The PDK used here is ASAP7 with modified .lib files: the timing, capacitance and power values were changed, while the .lef, .gds and wire RC files are unchanged. All results below are for the modified .lib, and differ from what the original PDK gives.

## config.mk

```make
export PLATFORM = asap7
export DESIGN_NAME = seq_multiplier
export DESIGN_NICKNAME = d
export VERILOG_FILES = /design/src/rtl/seq_multiplier.sv
export SDC_FILE = /design/constraint.sdc
export NUM_CORES = 1
export LEC_CHECK = 0
export ABC_AREA = 0
export ABC_CLOCK_PERIOD_IN_PS = 450
export BUFFER_PORTS_ARGS = -buffer_cell BUFx2_ASAP7_75t_R
export CAP_MARGIN = 15
export CORE_UTILIZATION = 61
export CORNER = TC
export CTS_CLUSTER_DIAMETER = 20
export DETAILED_ROUTE_END_ITERATION = 6
export PLACE_DENSITY = 0.92
export RECOVER_POWER = 100
export SETUP_SLACK_MARGIN = 50.0
export SYNTH_ARGS = -nofsm -noshare
export SYNTH_HDL_FRONTEND = slang
export SYNTH_SLANG_ARGS = --single-unit
export TC_NLDM_LIB_FILES = /design/modified/asap7sc7p5t_AO_RVT_TT_nldm_211120.lib /design/modified/asap7sc7p5t_INVBUF_RVT_TT_nldm_220122.lib /design/modified/asap7sc7p5t_OA_RVT_TT_nldm_211120.lib /design/modified/asap7sc7p5t_SIMPLE_RVT_TT_nldm_211120.lib /design/modified/asap7sc7p5t_SEQ_RVT_TT_nldm_220123.lib
```

## constraint.sdc

```tcl
# times in ps, capacitances in fF
create_clock -name clk -period 450 [get_ports clk]
set_input_delay 90 -clock clk [delete_from_list [all_inputs] [get_ports clk]]
set_output_delay 90 -clock clk [all_outputs]
set_load 5 [all_outputs]
```

## src/rtl/seq_multiplier.sv

```systemverilog
// Sequential shift-add multiplier: one add/shift step per cycle, full 2*WIDTH-bit product.
// Signed operation multiplies operand magnitudes and negates the result when the signs differ.
module seq_multiplier #(
   parameter int WIDTH     = 16,
   parameter bit SIGNED_EN = 1'b1
) (
   input  logic               clk,
   input  logic               rst,
   input  logic               start,
   input  logic               signed_mode,
   input  logic [WIDTH-1:0]   multiplicand,
   input  logic [WIDTH-1:0]   multiplier,
   output logic               busy,
   output logic               done,
   output logic [2*WIDTH-1:0] product
);

   localparam int CW = $clog2(WIDTH + 1);

   typedef enum logic {IDLE, RUN} state_t;

   state_t             state;
   logic [WIDTH-1:0]   m_reg;
   logic [WIDTH-1:0]   a_reg;
   logic [WIDTH-1:0]   q_reg;
   logic               c_reg;
   logic               neg_flag;
   logic [CW-1:0]      count;

   logic               use_signed;
   logic [WIDTH-1:0]   m_mag;
   logic [WIDTH-1:0]   q_mag;
   logic [WIDTH:0]     sum;
   logic [2*WIDTH-1:0] raw;

   // The most negative operand maps onto 2^(WIDTH-1), which still fits unsigned.
   always_comb begin
      use_signed = signed_mode & SIGNED_EN;
      m_mag      = (use_signed && multiplicand[WIDTH-1]) ? -multiplicand : multiplicand;
      q_mag      = (use_signed && multiplier[WIDTH-1])   ? -multiplier   : multiplier;
      sum        = {c_reg, a_reg} + (q_reg[0] ? {1'b0, m_reg} : {(WIDTH+1){1'b0}});
      raw        = {a_reg, q_reg};
   end

   // NOTE: all state, outputs included, uses non-blocking assignments so every
   // register samples the pre-edge values regardless of statement order.
   always_ff @(posedge clk or posedge rst) begin
      if (rst) begin
         state    <= IDLE;
         busy     <= 1'b0;
         done     <= 1'b0;
         product  <= '0;
         m_reg    <= '0;
         a_reg    <= '0;
         q_reg    <= '0;
         c_reg    <= 1'b0;
         neg_flag <= 1'b0;
         count    <= '0;
      end else begin
         done <= 1'b0;
         case (state)
            IDLE: begin
               if (start) begin
                  m_reg    <= m_mag;
                  q_reg    <= q_mag;
                  neg_flag <= use_signed & (multiplicand[WIDTH-1] ^ multiplier[WIDTH-1]);
                  a_reg    <= '0;
                  c_reg    <= 1'b0;
                  count    <= '0;
                  busy     <= 1'b1;
                  state    <= RUN;
               end
            end
            RUN: begin
               if (count == CW'(WIDTH)) begin
                  product <= neg_flag ? (~raw) + 1'b1 : raw;
                  done    <= 1'b1;
                  busy    <= 1'b0;
                  state   <= IDLE;
               end else begin
                  // Conditional add into {C,A}, then shift {C,A,Q} right with 0 into C.
                  c_reg <= 1'b0;
                  a_reg <= sum[WIDTH:1];
                  q_reg <= {sum[0], q_reg[WIDTH-1:1]};
                  count <= count + CW'(1);
               end
            end
            default: state <= IDLE;
         endcase
      end
   end

endmodule

```

## asap7_excerpts/config.mk

```make
# Some lines of asap7/config.mk
# A value set with ?= is a default, which the design's own settings replace.
export DONT_USE_CELLS          = *x1p*_ASAP7* *xp*_ASAP7*
export DONT_USE_CELLS          += SDF* ICG*
export MIN_ROUTING_LAYER       ?= M2
export MIN_CLK_ROUTING_LAYER   ?= M4
export MAX_ROUTING_LAYER       ?= M7
```

## asap7_excerpts/tech.lef

```lef
# Some lines of asap7/lef/asap7_tech_1x_201209.lef
LAYER M2
  TYPE ROUTING ;
  DIRECTION HORIZONTAL ;
  WIDTH 0.018 ;
  PITCH 0.045 0.036 ;
END M2
LAYER M3
  TYPE ROUTING ;
  DIRECTION VERTICAL ;
  PITCH 0.036 ;
  WIDTH 0.018 ;
END M3
LAYER M4
  TYPE ROUTING ;
  DIRECTION HORIZONTAL ;
  PITCH 0.048 ;
  WIDTH 0.024 ;
END M4
LAYER M5
  TYPE ROUTING ;
  DIRECTION VERTICAL ;
  PITCH 0.048 ;
  WIDTH 0.024 ;
END M5
LAYER M6
  TYPE ROUTING ;
  DIRECTION HORIZONTAL ;
  PITCH 0.064 ;
  WIDTH 0.032 ;
END M6
LAYER M7
  TYPE ROUTING ;
  DIRECTION VERTICAL ;
  PITCH 0.064 ;
  WIDTH 0.032 ;
  TYPE ROUTING ;
  DIRECTION VERTICAL ;
END M7
# Some lines of asap7/lef/asap7sc7p5t_28_R_1x_220121a.lef
SITE asap7sc7p5t
  CLASS CORE ;
  SIZE 0.054 BY 0.270 ;
END asap7sc7p5t
```

## asap7_excerpts/setRC.tcl

```tcl
# Some lines of asap7/setRC.tcl
# kohm/um and fF/um, for estimates until the routed wires are extracted.
set_layer_rc -layer M2 -resistance 4.62311E-02 -capacitance 1.84542E-01
set_layer_rc -layer M3 -resistance 3.63251E-02 -capacitance 1.53955E-01
set_layer_rc -layer M4 -resistance 2.03083E-02 -capacitance 1.89434E-01
set_layer_rc -layer M5 -resistance 1.93005E-02 -capacitance 1.71593E-01
set_layer_rc -layer M6 -resistance 1.18619E-02 -capacitance 1.76146E-01
set_layer_rc -layer M7 -resistance 1.25311E-02 -capacitance 1.47030E-01
set_wire_rc -signal -resistance 3.23151E-02 -capacitance 1.73323E-01
set_wire_rc -clock -resistance 5.13971E-02 -capacitance 1.44549E-01
```

## asap7_excerpts/modified/cells.lib

```liberty
/* modified .lib (not the original values) */
/* An excerpt, not the whole library; the values are the modified ones that the flow read. Cells:
   for some kinds of gate, the type with the most total area after synthesis (run 1). Some cells of
   the worst setup path after synthesis (run 1) are included. Delay tables are given for some arcs
   of that path, cut to the rows and columns near its slews and loads. Of an arc's conditions, only
   those that set its delay on the path are kept. The other tables are samples, cut to their first
   index points. All files have the units and conditions of the first. Other cells, attributes and
   tables are omitted. */
/* /design/modified/asap7sc7p5t_AO_RVT_TT_nldm_211120.lib (modified) */
library (asap7sc7p5t_AO_RVT_TT_nldm_211120) {
  delay_model : table_lookup;
  capacitive_load_unit (1,ff);
  leakage_power_unit : "1pW";
  time_unit : "1ps";
  voltage_unit : "1V";
  nom_voltage : 0.7;
  lu_table_template (delay_template_7x7_x1) {
    variable_1 : input_net_transition;
    variable_2 : total_output_net_capacitance;
  }
  cell (AO21x1_ASAP7_75t_R) {
    area : 0.08748;
    leakage_power () {
      value : 116.48;
    }
    pin (Y) {
      direction : output;
      function : "(A1 * A2) + (B)";
      max_capacitance : 46.08;
    }
    pin (A1) {
      direction : input;
      capacitance : 0.511543;
      rise_capacitance : 0.511543;
      fall_capacitance : 0.503681;
    }
    pin (A2) {
      direction : input;
      capacitance : 0.524418;
      rise_capacitance : 0.524418;
      fall_capacitance : 0.524041;
    }
    pin (B) {
      direction : input;
      capacitance : 0.525078;
      rise_capacitance : 0.519349;
      fall_capacitance : 0.525078;
    }
  }
  cell (AO32x1_ASAP7_75t_R) {
    area : 0.11664;
    pin (Y) {
      direction : output;
      function : "(A1 * A2 * A3) + (B1 * B2)";
      max_capacitance : 46.08;
      timing () {
        related_pin : "A3";
        timing_sense : positive_unate;
        timing_type : combinational;
        when : "(A1 * A2 * B1 * !B2)";
        cell_fall (delay_template_7x7_x1) {
          index_1 ("5, 10, 20");
          index_2 ("0.72, 1.44, 2.88");
          values ( \
            "24.7735, 27.6377, 32.3503", \
            "25.941, 28.7949, 33.5527", \
            "28.1538, 31.0147, 35.7888" \
          );
        }
      }
    }
    pin (A1) {
      direction : input;
      capacitance : 0.462207;
      rise_capacitance : 0.45863;
      fall_capacitance : 0.462207;
    }
    pin (A2) {
      direction : input;
      capacitance : 0.383522;
      rise_capacitance : 0.383522;
      fall_capacitance : 0.380127;
    }
    pin (A3) {
      direction : input;
      capacitance : 0.428101;
      rise_capacitance : 0.428101;
      fall_capacitance : 0.424167;
    }
    pin (B1) {
      direction : input;
      capacitance : 0.407607;
      rise_capacitance : 0.407607;
      fall_capacitance : 0.407594;
    }
    pin (B2) {
      direction : input;
      capacitance : 0.369042;
      rise_capacitance : 0.369042;
      fall_capacitance : 0.363836;
    }
  }
}
/* /design/modified/asap7sc7p5t_INVBUF_RVT_TT_nldm_220122.lib (modified) */
library (asap7sc7p5t_INVBUF_RVT_TT_nldm_211120) {
  lu_table_template (delay_template_7x7_x1) {
    variable_1 : input_net_transition;
    variable_2 : total_output_net_capacitance;
  }
  cell (BUFx2_ASAP7_75t_R) {
    area : 0.0729;
    leakage_power () {
      value : 88.6769;
    }
    pin (Y) {
      direction : output;
      function : "A";
      max_capacitance : 92.16;
      timing () {
        related_pin : "A";
        timing_sense : positive_unate;
        timing_type : combinational;
        cell_rise (delay_template_7x7_x1) {
          index_1 ("10, 20, 40");
          index_2 ("5.76, 11.52, 23.04");
          values ( \
            "21.2857, 29.9163, 47.0387", \
            "23.6513, 32.2799, 49.4377", \
            "27.8422, 36.5077, 53.6214" \
          );
        }
      }
    }
    pin (A) {
      direction : input;
      capacitance : 0.614421;
      rise_capacitance : 0.614421;
      fall_capacitance : 0.614364;
    }
  }
  cell (INVx1_ASAP7_75t_R) {
    area : 0.04374;
    leakage_power () {
      value : 41.9502;
    }
    pin (Y) {
      direction : output;
      function : "!A";
      max_capacitance : 46.08;
      timing () {
        related_pin : "A";
        timing_sense : negative_unate;
        timing_type : combinational;
        cell_rise (delay_template_7x7_x1) {
          index_1 ("5, 10, 20");
          index_2 ("0.72, 1.44, 2.88");
          values ( \
            "6.69994, 9.54601, 15.1082", \
            "8.43838, 11.2674, 16.7935", \
            "11.2454, 14.8105, 20.5297" \
          );
        }
      }
    }
    pin (A) {
      direction : input;
      capacitance : 0.576533;
      rise_capacitance : 0.576533;
      fall_capacitance : 0.576272;
    }
  }
}
/* /design/modified/asap7sc7p5t_OA_RVT_TT_nldm_211120.lib (modified) */
library (asap7sc7p5t_OA_RVT_TT_nldm_211120) {
  lu_table_template (delay_template_7x7_x1) {
    variable_1 : input_net_transition;
    variable_2 : total_output_net_capacitance;
  }
  power_lut_template (power_template_7x7_x1) {
    variable_1 : input_transition_time;
    variable_2 : total_output_net_capacitance;
  }
  cell (OA21x2_ASAP7_75t_R) {
    area : 0.10206;
    leakage_power () {
      value : 110.25;
    }
    pin (Y) {
      direction : output;
      function : "(A1 * B) + (A2 * B)";
      max_capacitance : 92.16;
      internal_power () {
        related_pin : "B";
        when : "(!A1 * A2)";
        rise_power (power_template_7x7_x1) {
          index_1 ("5, 10");
          index_2 ("1.44, 2.88");
          values ( \
            "0.151036, 0.158335", \
            "0.147816, 0.154895" \
          );
        }
      }
    }
    pin (A1) {
      direction : input;
      capacitance : 0.493669;
      rise_capacitance : 0.486959;
      fall_capacitance : 0.493669;
    }
    pin (A2) {
      direction : input;
      capacitance : 0.520553;
      rise_capacitance : 0.519692;
      fall_capacitance : 0.520553;
    }
    pin (B) {
      direction : input;
      capacitance : 0.509662;
      rise_capacitance : 0.509662;
      fall_capacitance : 0.502949;
    }
  }
  cell (OA22x2_ASAP7_75t_R) {
    area : 0.1458;
    pin (Y) {
      direction : output;
      function : "(A1 * B1) + (A1 * B2) + (A2 * B1) + (A2 * B2)";
      max_capacitance : 92.16;
      timing () {
        related_pin : "A2";
        timing_sense : positive_unate;
        timing_type : combinational;
        when : "(!A1 * B1 * !B2)";
        cell_rise (delay_template_7x7_x1) {
          index_1 ("10, 20, 40");
          index_2 ("1.44, 2.88");
          values ( \
            "14.5813, 16.8789", \
            "16.5181, 18.8158", \
            "20.0278, 22.3622" \
          );
        }
      }
    }
    pin (A1) {
      direction : input;
      capacitance : 0.487039;
      rise_capacitance : 0.481114;
      fall_capacitance : 0.487039;
    }
    pin (A2) {
      direction : input;
      capacitance : 0.521418;
      rise_capacitance : 0.521418;
      fall_capacitance : 0.520897;
    }
    pin (B1) {
      direction : input;
      capacitance : 0.445135;
      rise_capacitance : 0.445064;
      fall_capacitance : 0.445135;
    }
    pin (B2) {
      direction : input;
      capacitance : 0.493647;
      rise_capacitance : 0.493647;
      fall_capacitance : 0.487596;
    }
  }
}
/* /design/modified/asap7sc7p5t_SIMPLE_RVT_TT_nldm_211120.lib (modified) */
library (asap7sc7p5t_SIMPLE_RVT_TT_nldm_211120) {
  lu_table_template (delay_template_7x7_x1) {
    variable_1 : input_net_transition;
    variable_2 : total_output_net_capacitance;
  }
  power_lut_template (power_template_7x7_x1) {
    variable_1 : input_transition_time;
    variable_2 : total_output_net_capacitance;
  }
  cell (AND3x1_ASAP7_75t_R) {
    area : 0.08748;
    leakage_power () {
      value : 84.6384;
    }
    pin (Y) {
      direction : output;
      function : "(A * B * C)";
      max_capacitance : 46.08;
      timing () {
        related_pin : "A";
        timing_sense : positive_unate;
        timing_type : combinational;
        cell_rise (delay_template_7x7_x1) {
          index_1 ("10, 20");
          index_2 ("0.72, 1.44, 2.88, 5.76");
          values ( \
            "23.663, 27.5693, 34.0915, 46.1693", \
            "26.5864, 30.3804, 36.9668, 49.0199" \
          );
        }
      }
    }
    pin (A) {
      direction : input;
      capacitance : 0.766682;
      rise_capacitance : 0.765833;
      fall_capacitance : 0.766682;
    }
    pin (B) {
      direction : input;
      capacitance : 0.71892;
      rise_capacitance : 0.71892;
      fall_capacitance : 0.703431;
    }
    pin (C) {
      direction : input;
      capacitance : 0.717977;
      rise_capacitance : 0.717977;
      fall_capacitance : 0.70106;
    }
  }
  cell (FAx1_ASAP7_75t_R) {
    area : 0.20412;
    pin (CON) {
      direction : output;
      function : "(!A * !B) + (!A * !CI) + (!B * !CI)";
      max_capacitance : 46.08;
      timing () {
        related_pin : "B";
        timing_sense : negative_unate;
        timing_type : combinational;
        when : "(!A * CI)";
        cell_rise (delay_template_7x7_x1) {
          index_1 ("5, 10, 20");
          index_2 ("2.88, 5.76");
          values ( \
            "21.5852, 34.363", \
            "22.3925, 35.2046", \
            "24.2168, 37.0937" \
          );
        }
      }
    }
    pin (SN) {
      direction : output;
      function : "(A * B * !CI) + (A * !B * CI) + (!A * B * CI) + (!A * !B * !CI)";
      max_capacitance : 46.08;
    }
    pin (A) {
      direction : input;
      capacitance : 1.99139;
      rise_capacitance : 1.98739;
      fall_capacitance : 1.99139;
    }
    pin (B) {
      direction : input;
      capacitance : 2.17641;
      rise_capacitance : 2.17549;
      fall_capacitance : 2.17641;
    }
    pin (CI) {
      direction : input;
      capacitance : 1.62896;
      rise_capacitance : 1.62661;
      fall_capacitance : 1.62896;
    }
  }
  cell (MAJx2_ASAP7_75t_R) {
    area : 0.13122;
    leakage_power () {
      value : 202.54;
    }
    pin (Y) {
      direction : output;
      function : "(A * B) + (A * C) + (B * C)";
      max_capacitance : 92.16;
    }
    pin (A) {
      direction : input;
      capacitance : 0.651404;
      rise_capacitance : 0.651007;
      fall_capacitance : 0.651404;
    }
    pin (B) {
      direction : input;
      capacitance : 1.2292;
      rise_capacitance : 1.21946;
      fall_capacitance : 1.2292;
    }
    pin (C) {
      direction : input;
      capacitance : 1.04532;
      rise_capacitance : 1.04532;
      fall_capacitance : 1.04441;
    }
  }
  cell (NAND2x1_ASAP7_75t_R) {
    area : 0.08748;
    leakage_power () {
      value : 86.6737;
    }
    pin (Y) {
      direction : output;
      function : "(!A) + (!B)";
      max_capacitance : 46.08;
      timing () {
        related_pin : "A";
        timing_sense : negative_unate;
        timing_type : combinational;
        cell_rise (delay_template_7x7_x1) {
          index_1 ("5, 10");
          index_2 ("0.72, 1.44");
          values ( \
            "9.6507, 12.4074", \
            "11.246, 14.0932" \
          );
        }
      }
    }
    pin (A) {
      direction : input;
      capacitance : 1.01989;
      rise_capacitance : 1.01989;
      fall_capacitance : 0.98259;
    }
    pin (B) {
      direction : input;
      capacitance : 1.02004;
      rise_capacitance : 1.01851;
      fall_capacitance : 1.02004;
    }
  }
  cell (NOR2x1_ASAP7_75t_R) {
    area : 0.08748;
    leakage_power () {
      value : 61.5471;
    }
    pin (Y) {
      direction : output;
      function : "(!A * !B)";
      max_capacitance : 46.08;
      timing () {
        related_pin : "B";
        timing_sense : negative_unate;
        timing_type : combinational;
        cell_fall (delay_template_7x7_x1) {
          index_1 ("10, 20, 40");
          index_2 ("1.44, 2.88");
          values ( \
            "9.00253, 12.8269", \
            "11.5706, 15.4963", \
            "15.268, 20.4394" \
          );
        }
      }
    }
    pin (A) {
      direction : input;
      capacitance : 1.29175;
      rise_capacitance : 1.24323;
      fall_capacitance : 1.29175;
    }
    pin (B) {
      direction : input;
      capacitance : 1.31216;
      rise_capacitance : 1.31216;
      fall_capacitance : 1.30898;
    }
  }
  cell (OR3x1_ASAP7_75t_R) {
    area : 0.08748;
    leakage_power () {
      value : 110.641;
    }
    pin (Y) {
      direction : output;
      function : "(A) + (B) + (C)";
      max_capacitance : 46.08;
      timing () {
        related_pin : "B";
        timing_sense : positive_unate;
        timing_type : combinational;
        cell_rise (delay_template_7x7_x1) {
          index_1 ("5, 10, 20");
          index_2 ("1.44, 2.88, 5.76");
          values ( \
            "9.46893, 12.7353, 19.1394", \
            "10.4343, 13.7047, 20.1125", \
            "12.1443, 15.423, 21.8477" \
          );
        }
      }
    }
    pin (A) {
      direction : input;
      capacitance : 0.668405;
      rise_capacitance : 0.668405;
      fall_capacitance : 0.666036;
    }
    pin (B) {
      direction : input;
      capacitance : 0.62496;
      rise_capacitance : 0.61217;
      fall_capacitance : 0.62496;
    }
    pin (C) {
      direction : input;
      capacitance : 0.625283;
      rise_capacitance : 0.611299;
      fall_capacitance : 0.625283;
    }
  }
  cell (TIEHIx1_ASAP7_75t_R) {
    area : 0.04374;
    leakage_power () {
      value : 0.499795;
    }
    pin (H) {
      direction : output;
      function : "1";
    }
  }
  cell (XNOR2x2_ASAP7_75t_R) {
    area : 0.16038;
    leakage_power () {
      value : 184.499;
    }
    pin (Y) {
      direction : output;
      function : "(A * B) + (!A * !B)";
      max_capacitance : 92.16;
      timing () {
        related_pin : "A";
        timing_sense : negative_unate;
        timing_type : combinational;
        when : "!B";
        cell_fall (delay_template_7x7_x1) {
          index_1 ("5, 10");
          index_2 ("1.44, 2.88, 5.76");
          values ( \
            "26.6687, 29.538, 34.2172", \
            "27.9921, 30.8606, 35.5392" \
          );
        }
      }
      internal_power () {
        related_pin : "B";
        when : "!A";
        rise_power (power_template_7x7_x1) {
          index_1 ("5, 10, 20");
          index_2 ("1.44, 2.88");
          values ( \
            "0.362371, 0.368171", \
            "0.359442, 0.365001", \
            "0.355127, 0.360687" \
          );
        }
      }
    }
    pin (A) {
      direction : input;
      capacitance : 0.992108;
      rise_capacitance : 0.987761;
      fall_capacitance : 0.992108;
    }
    pin (B) {
      direction : input;
      capacitance : 0.959155;
      rise_capacitance : 0.959155;
      fall_capacitance : 0.852485;
    }
  }
}
/* /design/modified/asap7sc7p5t_SEQ_RVT_TT_nldm_220123.lib (modified) */
library (asap7sc7p5t_SEQ_RVT_TT_nldm_220123) {
  lu_table_template (delay_template_7x7) {
    variable_1 : input_net_transition;
    variable_2 : total_output_net_capacitance;
  }
  power_lut_template (passive_power_template_7x1) {
    variable_1 : input_transition_time;
  }
  cell (DFFASRHQNx1_ASAP7_75t_R) {
    area : 0.37908;
    leakage_power () {
      value : 320.296;
    }
    pin (QN) {
      direction : output;
      function : "IQN";
      max_capacitance : 46.08;
      timing () {
        related_pin : "CLK";
        timing_sense : non_unate;
        timing_type : rising_edge;
        cell_rise (delay_template_7x7) {
          index_1 ("5, 10");
          index_2 ("0.72, 1.44");
          values ( \
            "37.9516, 41.7897", \
            "39.2279, 43.0647" \
          );
        }
      }
    }
    pin (CLK) {
      direction : input;
      capacitance : 0.569366;
      rise_capacitance : 0.569366;
      fall_capacitance : 0.567148;
      internal_power () {
        when : "(!D * !RESETN * !SETN * !QN)";
        rise_power (passive_power_template_7x1) {
          index_1 ("5, 10, 20");
          values ( \
            "0.333767, 0.330135, 0.324035" \
          );
        }
      }
    }
    pin (D) {
      direction : input;
      capacitance : 0.690865;
      rise_capacitance : 0.690865;
      fall_capacitance : 0.687269;
    }
    pin (RESETN) {
      direction : input;
      capacitance : 0.909942;
      rise_capacitance : 0.909942;
      fall_capacitance : 0.906909;
    }
    pin (SETN) {
      direction : input;
      capacitance : 1.32772;
      rise_capacitance : 1.32501;
      fall_capacitance : 1.32772;
    }
    ff (IQN,IQNN) {
      clear : "!SETN";
      clocked_on : "CLK";
      next_state : "!D";
      preset : "!RESETN";
    }
  }
}
```

(results with the modified .lib)
# == After elaboration in Yosys (flattened, before gate mapping) ==
# Index checks and enable logic that the tools add are counted.
# classes
mux,24
n_eq_ne,4
n_bitwise,4
add_sub_neg,5
n_reduce_logical,6
# op_table
op,n
2-to-1 mux 16 bit,7
case mux 16 bit (2 select lines),2
adder 32 x 1 -> 32 bit (second input constant),1
2-to-1 mux 32 bit,1
negation 16 bit,2
NOT 32 bit,1
adder 17 x 16 -> 17 bit,1
2-to-1 mux 5 bit,2
case mux 5 bit (2 select lines),1
2-to-1 mux 1 bit,8
AND reduction 2 bit,4
case mux 1 bit (2 select lines),3
adder 5 x 1 -> 5 bit (second input constant),1
== test 5 bit (second input constant),1
!= test 2 bit (second input constant),2
logical AND 1 bit,2
!= test 2 x 1 -> 1 bit (second input constant),1
bitwise AND 1 bit,1
NOT 1 bit,1
XOR 1 bit,1
# word_totals
inputBits,36
word_cells,53
reg_bits,90
out_inout_bits,34

# == Depth between registers and ports, before layout ==
# Gate-level depths: netlist (run 1).
# depth
depth_word,4
mapped_depth,14
depth_no_buf,8

# == Worst setup path before layout (run 1) ==
# OpenSTA, ideal clock, no wires.
# synth_timing
path_kind,register to register
startpoint,reg q_reg[0]
endpoint,reg a_reg[7]
path_stages_with_launch,15
arrival_ps,367.4
slack_ps,77.1
t_required_ps,444.5
path_cell_list,DFFASRHQNx1 > BUFx6f > BUFx2 > BUFx2 > BUFx2 > BUFx2 > NOR2x1 > FAx1 > AND2x2 > OR3x1 > AND3x1 > OA22x2 > XNOR2x2 > AO32x1 > BUFx2
# synth_via
elab_chain_len,4
# synth_lines
item,line,source
from (decl),25,logic [WIDTH-1:0] q_reg;
from (signal assigned),65,q_reg <= q_mag;
from (signal assigned),84,"q_reg <= {sum[0], q_reg[WIDTH-1:1]};"
2-to-1 mux 16 bit,41,"sum = {c_reg, a_reg} + (q_reg[0] ? {1'b0, m_reg} : {(WIDTH+1){1'b0}});"
adder 17 x 16 -> 17 bit,41,
2-to-1 mux 16 bit,75,if (count == CW'(WIDTH)) begin
case mux 16 bit (2 select lines),61,case (state)
to (signal assigned),83,a_reg <= sum[WIDTH:1];
to (decl),24,logic [WIDTH-1:0] a_reg;
# No other way between the ends. The select of a mux whose other input is x is not followed.
# A chain may end at the register's enable or synchronous reset.

# == Final worst setup path (run 1) ==
# layout_timing
startpoint,reg count[0]
endpoint,reg product[29]
# layout_via
elab_chain_len,2
# layout_lines
item,line,source
from (decl),28,logic [CW-1:0] count;
from (signal assigned),85,count <= count + CW'(1);
== test 5 bit,75,
AND reduction 2 bit (no line),--,
to (signal assigned),76,product <= neg_flag ? (~raw) + 1'b1 : raw;
to (decl),15,output logic [2*WIDTH-1:0] product
# No other way between the ends.

# == Use of the excerpt's cells after synthesis (run 1) ==
# synth_cells_by_type
cell,n,total_area_um2
DFFASRHQNx1,89,33.738
XNOR2x2,43,6.896
OA21x2,58,5.919
AO21x1,58,5.074
BUFx2,53,3.864
NOR2x1,39,3.412
AND3x1,37,3.237
OR3x1,36,3.149
NAND2x1,34,2.974
INVx1,62,2.712
MAJx2,8,1.050
AO32x1,6,0.700
FAx1,1,0.204
OA22x2,1,0.146
TIEHIx1,1,0.044
other types (33),244,30.545
total,770,103.664

# == Cell delays on the worst setup path before layout (run 1) ==
# OpenSTA, ideal clock, no wires.
# synth_path_start
path_kind,register to register
launch_clk_at_ps,0.0
# synth_arcs
cell,pins,edges,in_slew_ps,load_cap_fF,arc_delay_ps
DFFASRHQNx1,CLK -> QN,rise -> rise,0.0,1.38,40.2
BUFx6f,A -> Y,rise -> rise,19.0,7.23,17.2
BUFx2,A -> Y,rise -> rise,11.3,7.55,24.3
BUFx2,A -> Y,rise -> rise,27.5,9.01,30.1
BUFx2,A -> Y,rise -> rise,32.3,6.66,27.6
BUFx2,A -> Y,rise -> rise,24.8,9.49,30.3
NOR2x1,B -> Y,rise -> fall,33.8,2.18,16.6
FAx1,B -> CON,fall -> rise,19.3,3.31,26.0
AND2x2,B -> Y,rise -> rise,44.0,0.61,28.3
OR3x1,B -> Y,rise -> rise,9.6,2.30,12.3
AND3x1,A -> Y,rise -> rise,13.0,2.59,33.7
OA22x2,A2 -> Y,rise -> rise,29.0,0.99,17.4
XNOR2x2,A -> Y,rise -> fall,6.6,0.42,25.1
AO32x1,A3 -> Y,fall -> fall,6.8,0.61,24.8
BUFx2,A -> Y,fall -> fall,9.4,0.69,13.8
# synth_path_end
arrival_ps,367.4
t_required_ps,444.5
slack_ps,77.1

(results with the modified .lib)
==> impl_metrics.py, run 1 <==
metrics = {
    "hold_path": {
        "hold_class": "register to register",
    },
    "critical_path": {
        "cp-end-kind": "register",
        "cp.buffers_inverters": 2,
        "cp-start-kind": "register",
        "max_stage_delay_ps": 93,
        "required_ps": 488,
        "path_common_cell": "OR2x2",
        "arrival_ps": 408,
        "slowest_stage": "INVx1",
        "critPathKind": "register to register",
        "crit_path_cell_trace": "AND4x1, NAND2x1, OR2x2, INVx1, BUFx3, OR2x2, OA21x2",
        "cp_max_fo": 24,
        "critical-path-top-delay-family": "buffers and inverters",
    },
    "synth": {
        "ys_seq_elements": 89,
        "post_synth.cell_area_avg_um2": 0.135,
        "async_flop_share_pct": 100,
        "netlist.area_leader.share_pct": 32.5,
        "synth_area_leader_cell": "DFFASRHQNx1",
        "synth-seq-area-share_pct": 32.5,
        "synth.most_common_cell": "DFFASRHQNx1",
        "ys_types": 48,
        "synth_cells": 770,
        "syn_area_um2": 104,
        "synth_commonest_cells": "DFFASRHQNx1 (89), INVx1 (62), AO21x1 (58), OA21x2 (58), BUFx2 (53)",
        "dominantRegCellSynth": "DFFASRHQNx1",
        "yosysWarnings": 1,
        "ys_top_cells_by_area": "DFFASRHQNx1 (33%), XNOR2x2 (6.7%), OA21x2 (5.7%)",
    },
    "global_routing": {
        "overflow": 0,
        "grt_max_degree": 64,
        "grt_pass1_vias": 6607,
        "grt_pass1_wl_um": 3160,
        "grt_use_total_pct": 10.5,
    },
    "placed_design": {
        "gp_congestion": 0.598,
        "io_buffers": 69,
        "dp_hpwl_um": 1450,
        "dp_worst_setup_slack_ps": 135,
    },
    "route": {
        "drc": 0,
        "ant_nets": 0,
        "route.m3.wl_um": 921,
        "wl_um": 1930,
        "dr_wl_m4_um": 273,
        "routedWlPerCell_um": 1.96,
        "dr.pass1.iters": 6,
        "m2_length_um": 687,
        "initialDrtViolationCount": 305,
        "vias_per_cell": 7.63,
        "vias": 7474,
    },
    "finish": {
        "diodes": 0,
        "largest_register_ffs": 32,
        "nets": 918,
        "area_delta_synth_final_pct": 8.78,
        "drive_above_1_share_pct": 34.4,
        "largest_register": "product",
    },
    "status": {
        "outcome": "complete, but fails checks",
        "violations": "max-capacitance violations, max-slew violations",
    },
    "clocking": {
        "cts_resized": 0,
        "htree_levels": 3,
        "cts_buffers": 9,
        "clock_tree.buffer_depth": 2,
        "cts.sinks": 89,
        "clk_latency_ps": 53,
        "cts_setup_buffers": 0,
        "clkTransAtPathRegs_ps": 26,
        "cts_tree": "built",
        "postCtsHoldBufs": 0,
        "cts-root-buf": "BUFx4",
    },
    "die": {
        "num_io_pins": 70,
        "die_area_um2": 226,
        "die_w_um": 15.0,
        "start_util_pct": 63.0,
        "fp.dieH_um": 15.0,
        "rows": 47,
        "core_area_um2": 164,
    },
    "power_and_ir_drop": {
        "power_leakage_nw": 66.1,
        "p_per_area_nw_per_um2": 18500,
        "max-vdd-ir-drop_mv": 5.89,
    },
    "timing": {
        "maxSlewViolCount": 61,
        "fmax_mhz": 2700,
        "relSlewSlack_pct": -90.8,
        "final.setup_skew_ps": 5.16,
        "hold_violations": 0,
        "fin_ws_ps": 79.9,
        "setup_viol": 0,
        "min_period_ps": 370,
        "post-route-period-util_pct": 82.2,
        "rsz0062_at_grt": "false",
        "timing.setup.tns_ps": 0,
        "worstMarginPinSlew_ps": 610,
    },
    "job": {
        "maxCapViolCount": 1,
    },
}
[stage by stage]
| step | area, um2 | utilization, % | instances | hold WS [ps] | power [mW] |
|---|---|---|---|---|---|
| after floorplan | 108 | - | 858 | 45.0 | 1.86 |
| after global placement | 111 | 67.3 | 964 | 47.3 | 1.92 |
| after detailed placement | 111 | 67.3 | 964 | 47.5 | 1.94 |
| after CTS | 113 | 68.7 | 980 | 46.5 | 2.08 |
| after global routing | 113 | 68.6 | 980 | 46.2 | 2.16 |
| final | 113 | 68.6 | 980 | 45.2 | 2.09 |
[cells in the final DEF (no fill, tap or decap), types with 9 or more instances in the layout]
cell and n:
DFFASRHQNx1 89, TIEHIx1 89, BUFx2 72, INVx1 64, AO21x1 58, OA21x2 58
XNOR2x2 43, NOR2x1 39, AND3x1 37, OR3x1 36, NAND2x1 34, OAI21x1 34
OR2x2 24, AND2x2 23, OR4x1 22, XOR2x2 18, AND4x1 15, AOI21x1 14
OR5x1 10, AO221x1 9, AO21x2 9, BUFx4 9
[power breakdown]
part | internal, mW | switching (mW)
Combinational | 0.610 | 0.601
Sequential | 0.506 | 0.225
Clock | 0.0433 | 0.103
Total | 1.16 | 0.929
[routing by layer]
| metal | share of wire, % | vias to the layer above | track usage (%) |
|---|---|---|---|
| M7 | 0 | - | 0 |
| M6 | 0 | 0 | 0 |
| M5 | 2.2 | 0 | 2.33 |
| M4 | 14 | 52 | 2.61 |
| M3 | 48 | 631 | 20.0 |
| M2 | 36 | 3983 | 26.5 |
| M1 | - | 2808 | - |
[kinds of logic after synthesis]
| family | share of synthesized area (%) |
|---|---|
| xor+xnor | 10.5 |
| other cells | 0.0422 |
| flops | 32.5 |
| fa+ha+maj | 1.21 |
| buf+inv | 7.85 |
| compound gates | 24.3 |
| simple gates | 23.6 |
[final timing paths]
kind                       cells past startpoint  startpoint  slack (ps)          end
max in group asynchronous                      3         rst          99  product[29]
hold / removal                                 1    q_reg[2]          45     q_reg[2]
min in group asynchronous                      2         rst         198   product[8]
setup reg to reg                               7    count[0]          80  product[29]
hold reg to reg                                1    q_reg[2]          45     q_reg[2]
setup / recovery                               7    count[0]          80  product[29]
[layout make-up]
type	instances	area, um2
tap	94	2.74
fill	778	51.7
sequential	89	33.7
tie	89	3.89
clock inverter	7	1.34
timing repair buffer	77	5.80
inverter	63	2.76
multi-input combinational	552	61.6
clock buffer	9	0.919
Power figures use the tool's default switching activity.
==> inputs of run 2 (changes only) <==
--- a/config.mk
+++ b/config.mk
@@ -5,15 +5,15 @@
 export SDC_FILE = /design/constraint.sdc
 export NUM_CORES = 1
 export LEC_CHECK = 0
-export ABC_AREA = 0
-export ABC_CLOCK_PERIOD_IN_PS = 450
+export ABC_AREA = 1
+export ABC_CLOCK_PERIOD_IN_PS = 310
 export BUFFER_PORTS_ARGS = -buffer_cell BUFx2_ASAP7_75t_R
 export CAP_MARGIN = 15
-export CORE_UTILIZATION = 61
+export CORE_UTILIZATION = 55
 export CORNER = TC
 export CTS_CLUSTER_DIAMETER = 20
 export DETAILED_ROUTE_END_ITERATION = 6
-export PLACE_DENSITY = 0.92
+export PLACE_DENSITY = 0.88
 export RECOVER_POWER = 100
 export SETUP_SLACK_MARGIN = 50.0
 export SYNTH_ARGS = -nofsm -noshare
==> constraint.sdc (replaced) <==
# times in ps, capacitances in fF
create_clock -name clk -period 310 [get_ports clk]
set_input_delay 62 -clock clk [delete_from_list [all_inputs] [get_ports clk]]
set_output_delay 62 -clock clk [all_outputs]
set_load 5 [all_outputs]
(results with the modified .lib)
==> run 2 against run 1 <==
The flow now finishes without violations. Critical path depth down 1. Register-to-register slack worse by 38 ps. Global-route usage down 1.1 points. Final area down 1.3%. Worst hold slack worse by 17 ps. Sequential share of layout area up 0.38 points. Critical path type unchanged. Critical endpoint is now q_reg[9].
==> impl_metrics.py, run 2 <==
metrics = {
    "status": {
        "outcome": "finished, final reports clean",
    },
    "synth": {
        "syn_area_um2": 99.9,
        "synth_cells": 780,
        "netlist.area_leader.share_pct": 33.8,
        "dominantRegCellSynth": "DFFASRHQNx1",
        "ys_seq_elements": 89,
        "synth_area_leader_cell": "DFFASRHQNx1",
        "synth-seq-area-share_pct": 33.8,
        "ys_types": 35,
        "post_synth.cell_area_avg_um2": 0.128,
        "synth_commonest_cells": "OAI21x1 (110), INVx1 (107), DFFASRHQNx1 (89), NAND2x1 (79), OR3x1 (70)",
        "ys_top_cells_by_area": "DFFASRHQNx1 (34%), OAI21x1 (13%), NAND2x1 (6.9%)",
        "async_flop_share_pct": 100,
        "yosysWarnings": 1,
        "synth.most_common_cell": "OAI21x1",
    },
    "clocking": {
        "cts_buffers": 9,
        "cts-root-buf": "BUFx4",
        "cts_tree": "built",
        "htree_levels": 3,
        "postCtsHoldBufs": 0,
        "clock_tree.buffer_depth": 2,
        "clk_latency_ps": 51,
        "clkTransAtPathRegs_ps": 23,
        "cts.sinks": 89,
    },
    "finish": {
        "fillerInstances": 918,
        "mostFrequentLayoutCells": "INVx1 (110), OAI21x1 (110), DFFASRHQNx1 (89), TIEHIx1 (89), NAND2x1 (80)",
        "final_util_pct": 62.6,
        "drive_above_1_share_pct": 23.3,
        "area_delta_synth_final_pct": 11.5,
        "finalInstanceArea_um2": 111,
        "largest_register": "product",
        "multi_input_area_um2": 57.7,
        "diodes": 0,
        "largest_register_ffs": 32,
        "seqCellArea_um2": 33.7,
        "nets": 965,
        "final_cells": 1030,
    },
    "global_routing": {
        "grt_use_total_pct": 9.34,
        "overflow": 0,
        "grt_pass1_wl_um": 2980,
        "grt_pass1_vias": 6329,
        "grt_max_degree": 43,
    },
    "critical_path": {
        "max_stage_delay_ps": 69,
        "cp-start-kind": "register",
        "crit_path_cell_trace": "INVx3, NOR2x1, BUFx2, INVx2, AO21x1, OAI22x1",
        "slowest_stage": "BUFx2",
        "cp_max_fo": 42,
        "critPathKind": "register to register",
        "arrival_ps": 304,
        "required_ps": 346,
        "cp-end-kind": "register",
    },
    "die": {
        "start_util_pct": 56.1,
        "rows": 49,
        "die_w_um": 15.5,
        "fp.dieH_um": 15.5,
        "die_area_um2": 239,
        "num_io_pins": 70,
        "core_area_um2": 178,
    },
    "route": {
        "wl_um": 1800,
        "dr.pass1.iters": 5,
        "initialDrtViolationCount": 143,
        "vias": 7029,
        "vias_per_cell": 6.82,
        "drc": 0,
        "ant_nets": 0,
        "routedWlPerCell_um": 1.74,
    },
    "power_and_ir_drop": {
        "power_leakage_nw": 64.3,
        "total_power_mw": 2.63,
        "p_per_area_nw_per_um2": 23600,
        "max-vdd-ir-drop_mv": 6.44,
    },
    "placed_design": {
        "placed_cells": 1014,
        "io_buffers": 69,
        "place_area_um2": 110,
        "dp_hpwl_um": 1470,
        "dp_worst_setup_slack_ps": 43.9,
        "gp_congestion": 0.584,
    },
    "job": {
        "maxCapViolCount": 0,
    },
    "timing": {
        "relSlewSlack_pct": 0.0694,
        "timing.hold.ws_ps": 28.3,
        "timing.setup.tns_ps": 0,
        "fin_ws_ps": 41.9,
        "final.setup_skew_ps": 4.58,
        "worstMarginPinSlew_ps": 320,
        "setup_viol": 0,
        "maxSlewViolCount": 0,
        "rsz0062_at_grt": "false",
        "post-route-period-util_pct": 86.5,
        "fmax_mhz": 3730,
        "hold_violations": 0,
        "min_period_ps": 268,
    },
    "hold_path": {
        "hold_class": "primary input to register",
    },
}
-- run 2: changes by cell type in the layout (fill, tap and decap cells not counted), sizes merged, moves of 16 or more --
cell	previous run	this run
XNOR2	48	11
OA21	58	29
OAI21	34	110
OR3	36	71
AND3	38	3
AND4	16	0
NAND2	34	89
XOR2	19	42
INV	67	120
AND2	23	3
-- run 2: path summary, 6_finish.rpt --
kind	from	end	slack, ps	cells after the start
worst max-delay path	state	q_reg[9]	42	6
worst min register to register	product[24]	product[24]	39	1
worst max register to register	state	q_reg[9]	42	6
worst min-delay path	multiplier[2]	q_reg[2]	28	3
min in group asynchronous	rst	product[10]	91	2
max in group asynchronous	rst	product[26]	65	3
-- run 2: layout make-up --
class	count	share of cell area, %
well taps	98	2.57
multi-input cells	539	51.9
clock buffers	10	0.930
clock inverters	5	0.602
repair buffers	84	5.58
flip-flops and latches	89	30.3
tie cells	89	3.50
inverters	116	4.67
-- run 2: worst max-delay path, delay by kind of cell, from the launching register on --
family / cells / cell delay, ps
and+or+nand+nor: 1 / 18
buffers and inverters: 3 / 138
DFF: 1 / 51
AOI/OAI and AO/OA: 2 / 35
-- run 2: power by group --
part	switching [mW]	internal, mW	total [mW]
combinational	0.929	0.634	1.56
clock	0.137	0.0629	0.200
sequential	0.175	0.690	0.865
total	1.24	1.39	2.63
-- run 2: cells by family (layout without fill, tap and decap cells) --
logic type	Yosys count	count (layout)	share of synthesized area [%]
DFF	89	89	33.8
and+or+nand+nor	244	244	22.4
xor gates and xnor gates	53	53	8.63
adders and majority gates	1	1	0.204
other	1	89	0.0438
buffers and inverters	151	215	8.25
AOI/OAI and AO/OA	241	241	26.7
-- run 2: repair_timing --
item / in CTS / in global routing
resized for setup: 0 / 1
endpoints found under the setup margin: 0 / 11
setup buffers: 0 / 1
-- run 2: layer usage --
layer  global-route usage [%]  wire length [um]  up-vias
M7                          0                 0        -
M6                          0                 0        0
M5                       2.10                39        0
M4                       2.04               195       38
M3                       17.8               870      432
M2                       23.8               691     3800
M1                          -                 -     2759
==> inputs of run 3 (changes only) <==
--- a/config.mk
+++ b/config.mk
@@ -15,7 +15,7 @@
 export DETAILED_ROUTE_END_ITERATION = 6
 export PLACE_DENSITY = 0.88
 export RECOVER_POWER = 100
-export SETUP_SLACK_MARGIN = 50.0
+export SETUP_SLACK_MARGIN = 10.0
 export SYNTH_ARGS = -nofsm -noshare
 export SYNTH_HDL_FRONTEND = slang
 export SYNTH_SLANG_ARGS = --single-unit
(results with the modified .lib)
==> run 3 against run 2 <==
Utilization about the same. Global-route usage unchanged. Worst hold slack got worse by 0.77 ps. Total power about the same. Worst setup slack got worse by 11 ps. Die area unchanged. Final cell count about the same. Clock-buffer cell count unchanged. Final area about the same. Clock skew decreased by 0.25 ps. Via count increased by 0.33%.
==> impl_metrics.py, run 3 (synthesis results as in run 2) <==
metrics = {
    "power_and_ir_drop": {
        "total_power_mw": 2.63,
        "power_leakage_nw": 64.2,
        "max-vdd-ir-drop_mv": 6.45,
        "p_per_area_nw_per_um2": 23600,
    },
    "critical_path": {
        "cp_max_fo": 28,
        "arrival_ps": 314,
        "crit_path_start": "q_reg[0]",
        "required_ps": 345,
        "max_stage_delay_ps": 75,
        "crit_path_cell_trace": "BUFx2, OR3x1, NAND2x2, INVx2, NAND2x2, OAI21x1, INVx1, OAI21x1, XOR2x1, OAI22x1",
        "cp-start-kind": "register",
        "r2r_start": "q_reg[0]",
        "critPathKind": "register to register",
        "cp-end-kind": "register",
        "slowest_stage": "DFFASRHQNx1",
    },
    "hold_path": {
        "hold_class": "primary input to register",
        "min-delay-start": "multiplier[2]",
    },
    "finish": {
        "largest_register": "product",
        "drive_above_1_share_pct": 23.2,
        "diodes": 0,
        "largest_register_ffs": 32,
        "nets": 964,
        "finalInstanceArea_um2": 111,
        "final_common_cell": "INVx1",
        "area_delta_synth_final_pct": 11.5,
        "final_util_pct": 62.6,
        "mostFrequentLayoutCells": "INVx1 (111), OAI21x1 (110), DFFASRHQNx1 (89), TIEHIx1 (89), NAND2x1 (79)",
    },
    "job": {
        "maxCapViolCount": 0,
    },
    "timing": {
        "final.setup_skew_ps": 4.33,
        "min_period_ps": 279,
        "timing.setup.tns_ps": 0,
        "rsz0062_at_grt": "false",
        "worstMarginPinSlew_ps": 315,
        "post-route-period-util_pct": 89.9,
        "maxSlewViolCount": 0,
        "relSlewSlack_pct": 1.47,
        "hold_violations": 0,
        "timing.hold.ws_ps": 27.6,
        "fmax_mhz": 3590,
        "setup_viol": 0,
    },
    "global_routing": {
        "grt_max_degree": 43,
        "overflow": 0,
        "grt_use_total_pct": 9.34,
        "grt_pass1_wl_um": 2980,
        "grt_pass1_vias": 6329,
    },
    "die": {
        "start_util_pct": 56.1,
        "die_w_um": 15.5,
        "rows": 49,
        "die_area_um2": 239,
        "core_area_um2": 178,
        "fp.dieH_um": 15.5,
        "num_io_pins": 70,
    },
    "placed_design": {
        "place_area_um2": 110,
        "gp_congestion": 0.584,
        "io_buffers": 69,
        "dp_hpwl_um": 1470,
    },
    "route": {
        "ant_nets": 0,
        "vias_per_cell": 6.85,
        "wl_um": 1800,
        "vias": 7052,
        "routedWlPerCell_um": 1.75,
        "dr.pass1.iters": 4,
        "drc": 0,
        "initialDrtViolationCount": 152,
    },
    "clocking": {
        "cts_buffers": 9,
        "cts_setup_buffers": 0,
        "htree_levels": 3,
        "cts.sinks": 89,
        "clock_tree.buffer_depth": 2,
        "postCtsHoldBufs": 0,
        "clk_latency_ps": 51,
        "cts_tree": "built",
        "clkTransAtPathRegs_ps": 24,
        "cts-root-buf": "BUFx4",
        "cts_resized": 0,
    },
    "status": {
        "outcome": "finished, final reports clean",
    },
}
[run 3: cell count changes in the layout (fill, tap and decap cells not counted)]
| cell | before | now |
|---|---|---|
| BUFx2 | 78 | 77 |
| INVx1 | 110 | 111 |
| INVx2 | 5 | 4 |
| NAND2x1 | 80 | 79 |
| NAND2x2 | 9 | 10 |
[run 3: power breakdown]
group | switching (mW) | internal (mW) | leakage [nW] | total [mW]
clock network | 0.137 | 0.0629 | 1.23 | 0.200
logic | 0.925 | 0.633 | 46.5 | 1.56
registers | 0.180 | 0.690 | 16.5 | 0.870
[run 3: final timing paths]
check / endpoint / slack (ps) / cells past startpoint
setup / recovery: a_reg[7] / 31 / 10
hold / removal: q_reg[2] / 28 / 3
setup reg to reg: a_reg[7] / 31 / 10
hold reg to reg: product[24] / 39 / 1
max in group asynchronous: product[26] / 67 / 3
min in group asynchronous: product[10] / 91 / 2
[run 3: final cells by class]
cell class	instances	area, um2
clock buffer	10	1.04
clock inverter	5	0.671
fill	921	66.6
inverter	116	5.19
multi-input combinational	539	57.8
sequential	89	33.7
tap	98	2.86
tie	89	3.89
timing repair buffer	83	6.14
[run 3: routing by layer]
layer	vias to the layer above	global-route usage (%)	wire, um
M1	2758	-	-
M2	3814	23.8	693
M6	0	0	0
M5	2	2.10	39
M4	41	2.04	196
M3	437	17.8	869
M7	-	0	0
[run 3: worst max-delay path: cells and delay by family, from the launching register on]
kind	cells	cell delay (ps)
buffers and inverters	3	76
DFF	1	74
and+or+nand+nor	3	58
AOI/OAI and AO/OA	3	27
xor gates and xnor gates	1	21
[run 3: metrics by stage]
| step | setup WS (ps) | instances |
|---|---|---|
| 2_1_floorplan | 80.5 | 868 |
| 3_3_place_gp | 48.5 | 1014 |
| 3_5_place_dp | 43.9 | 1014 |
| 4_1_cts | 54.0 | 1029 |
| 5_1_grt | 21.1 | 1029 |
| 6_report | 31.3 | 1029 |
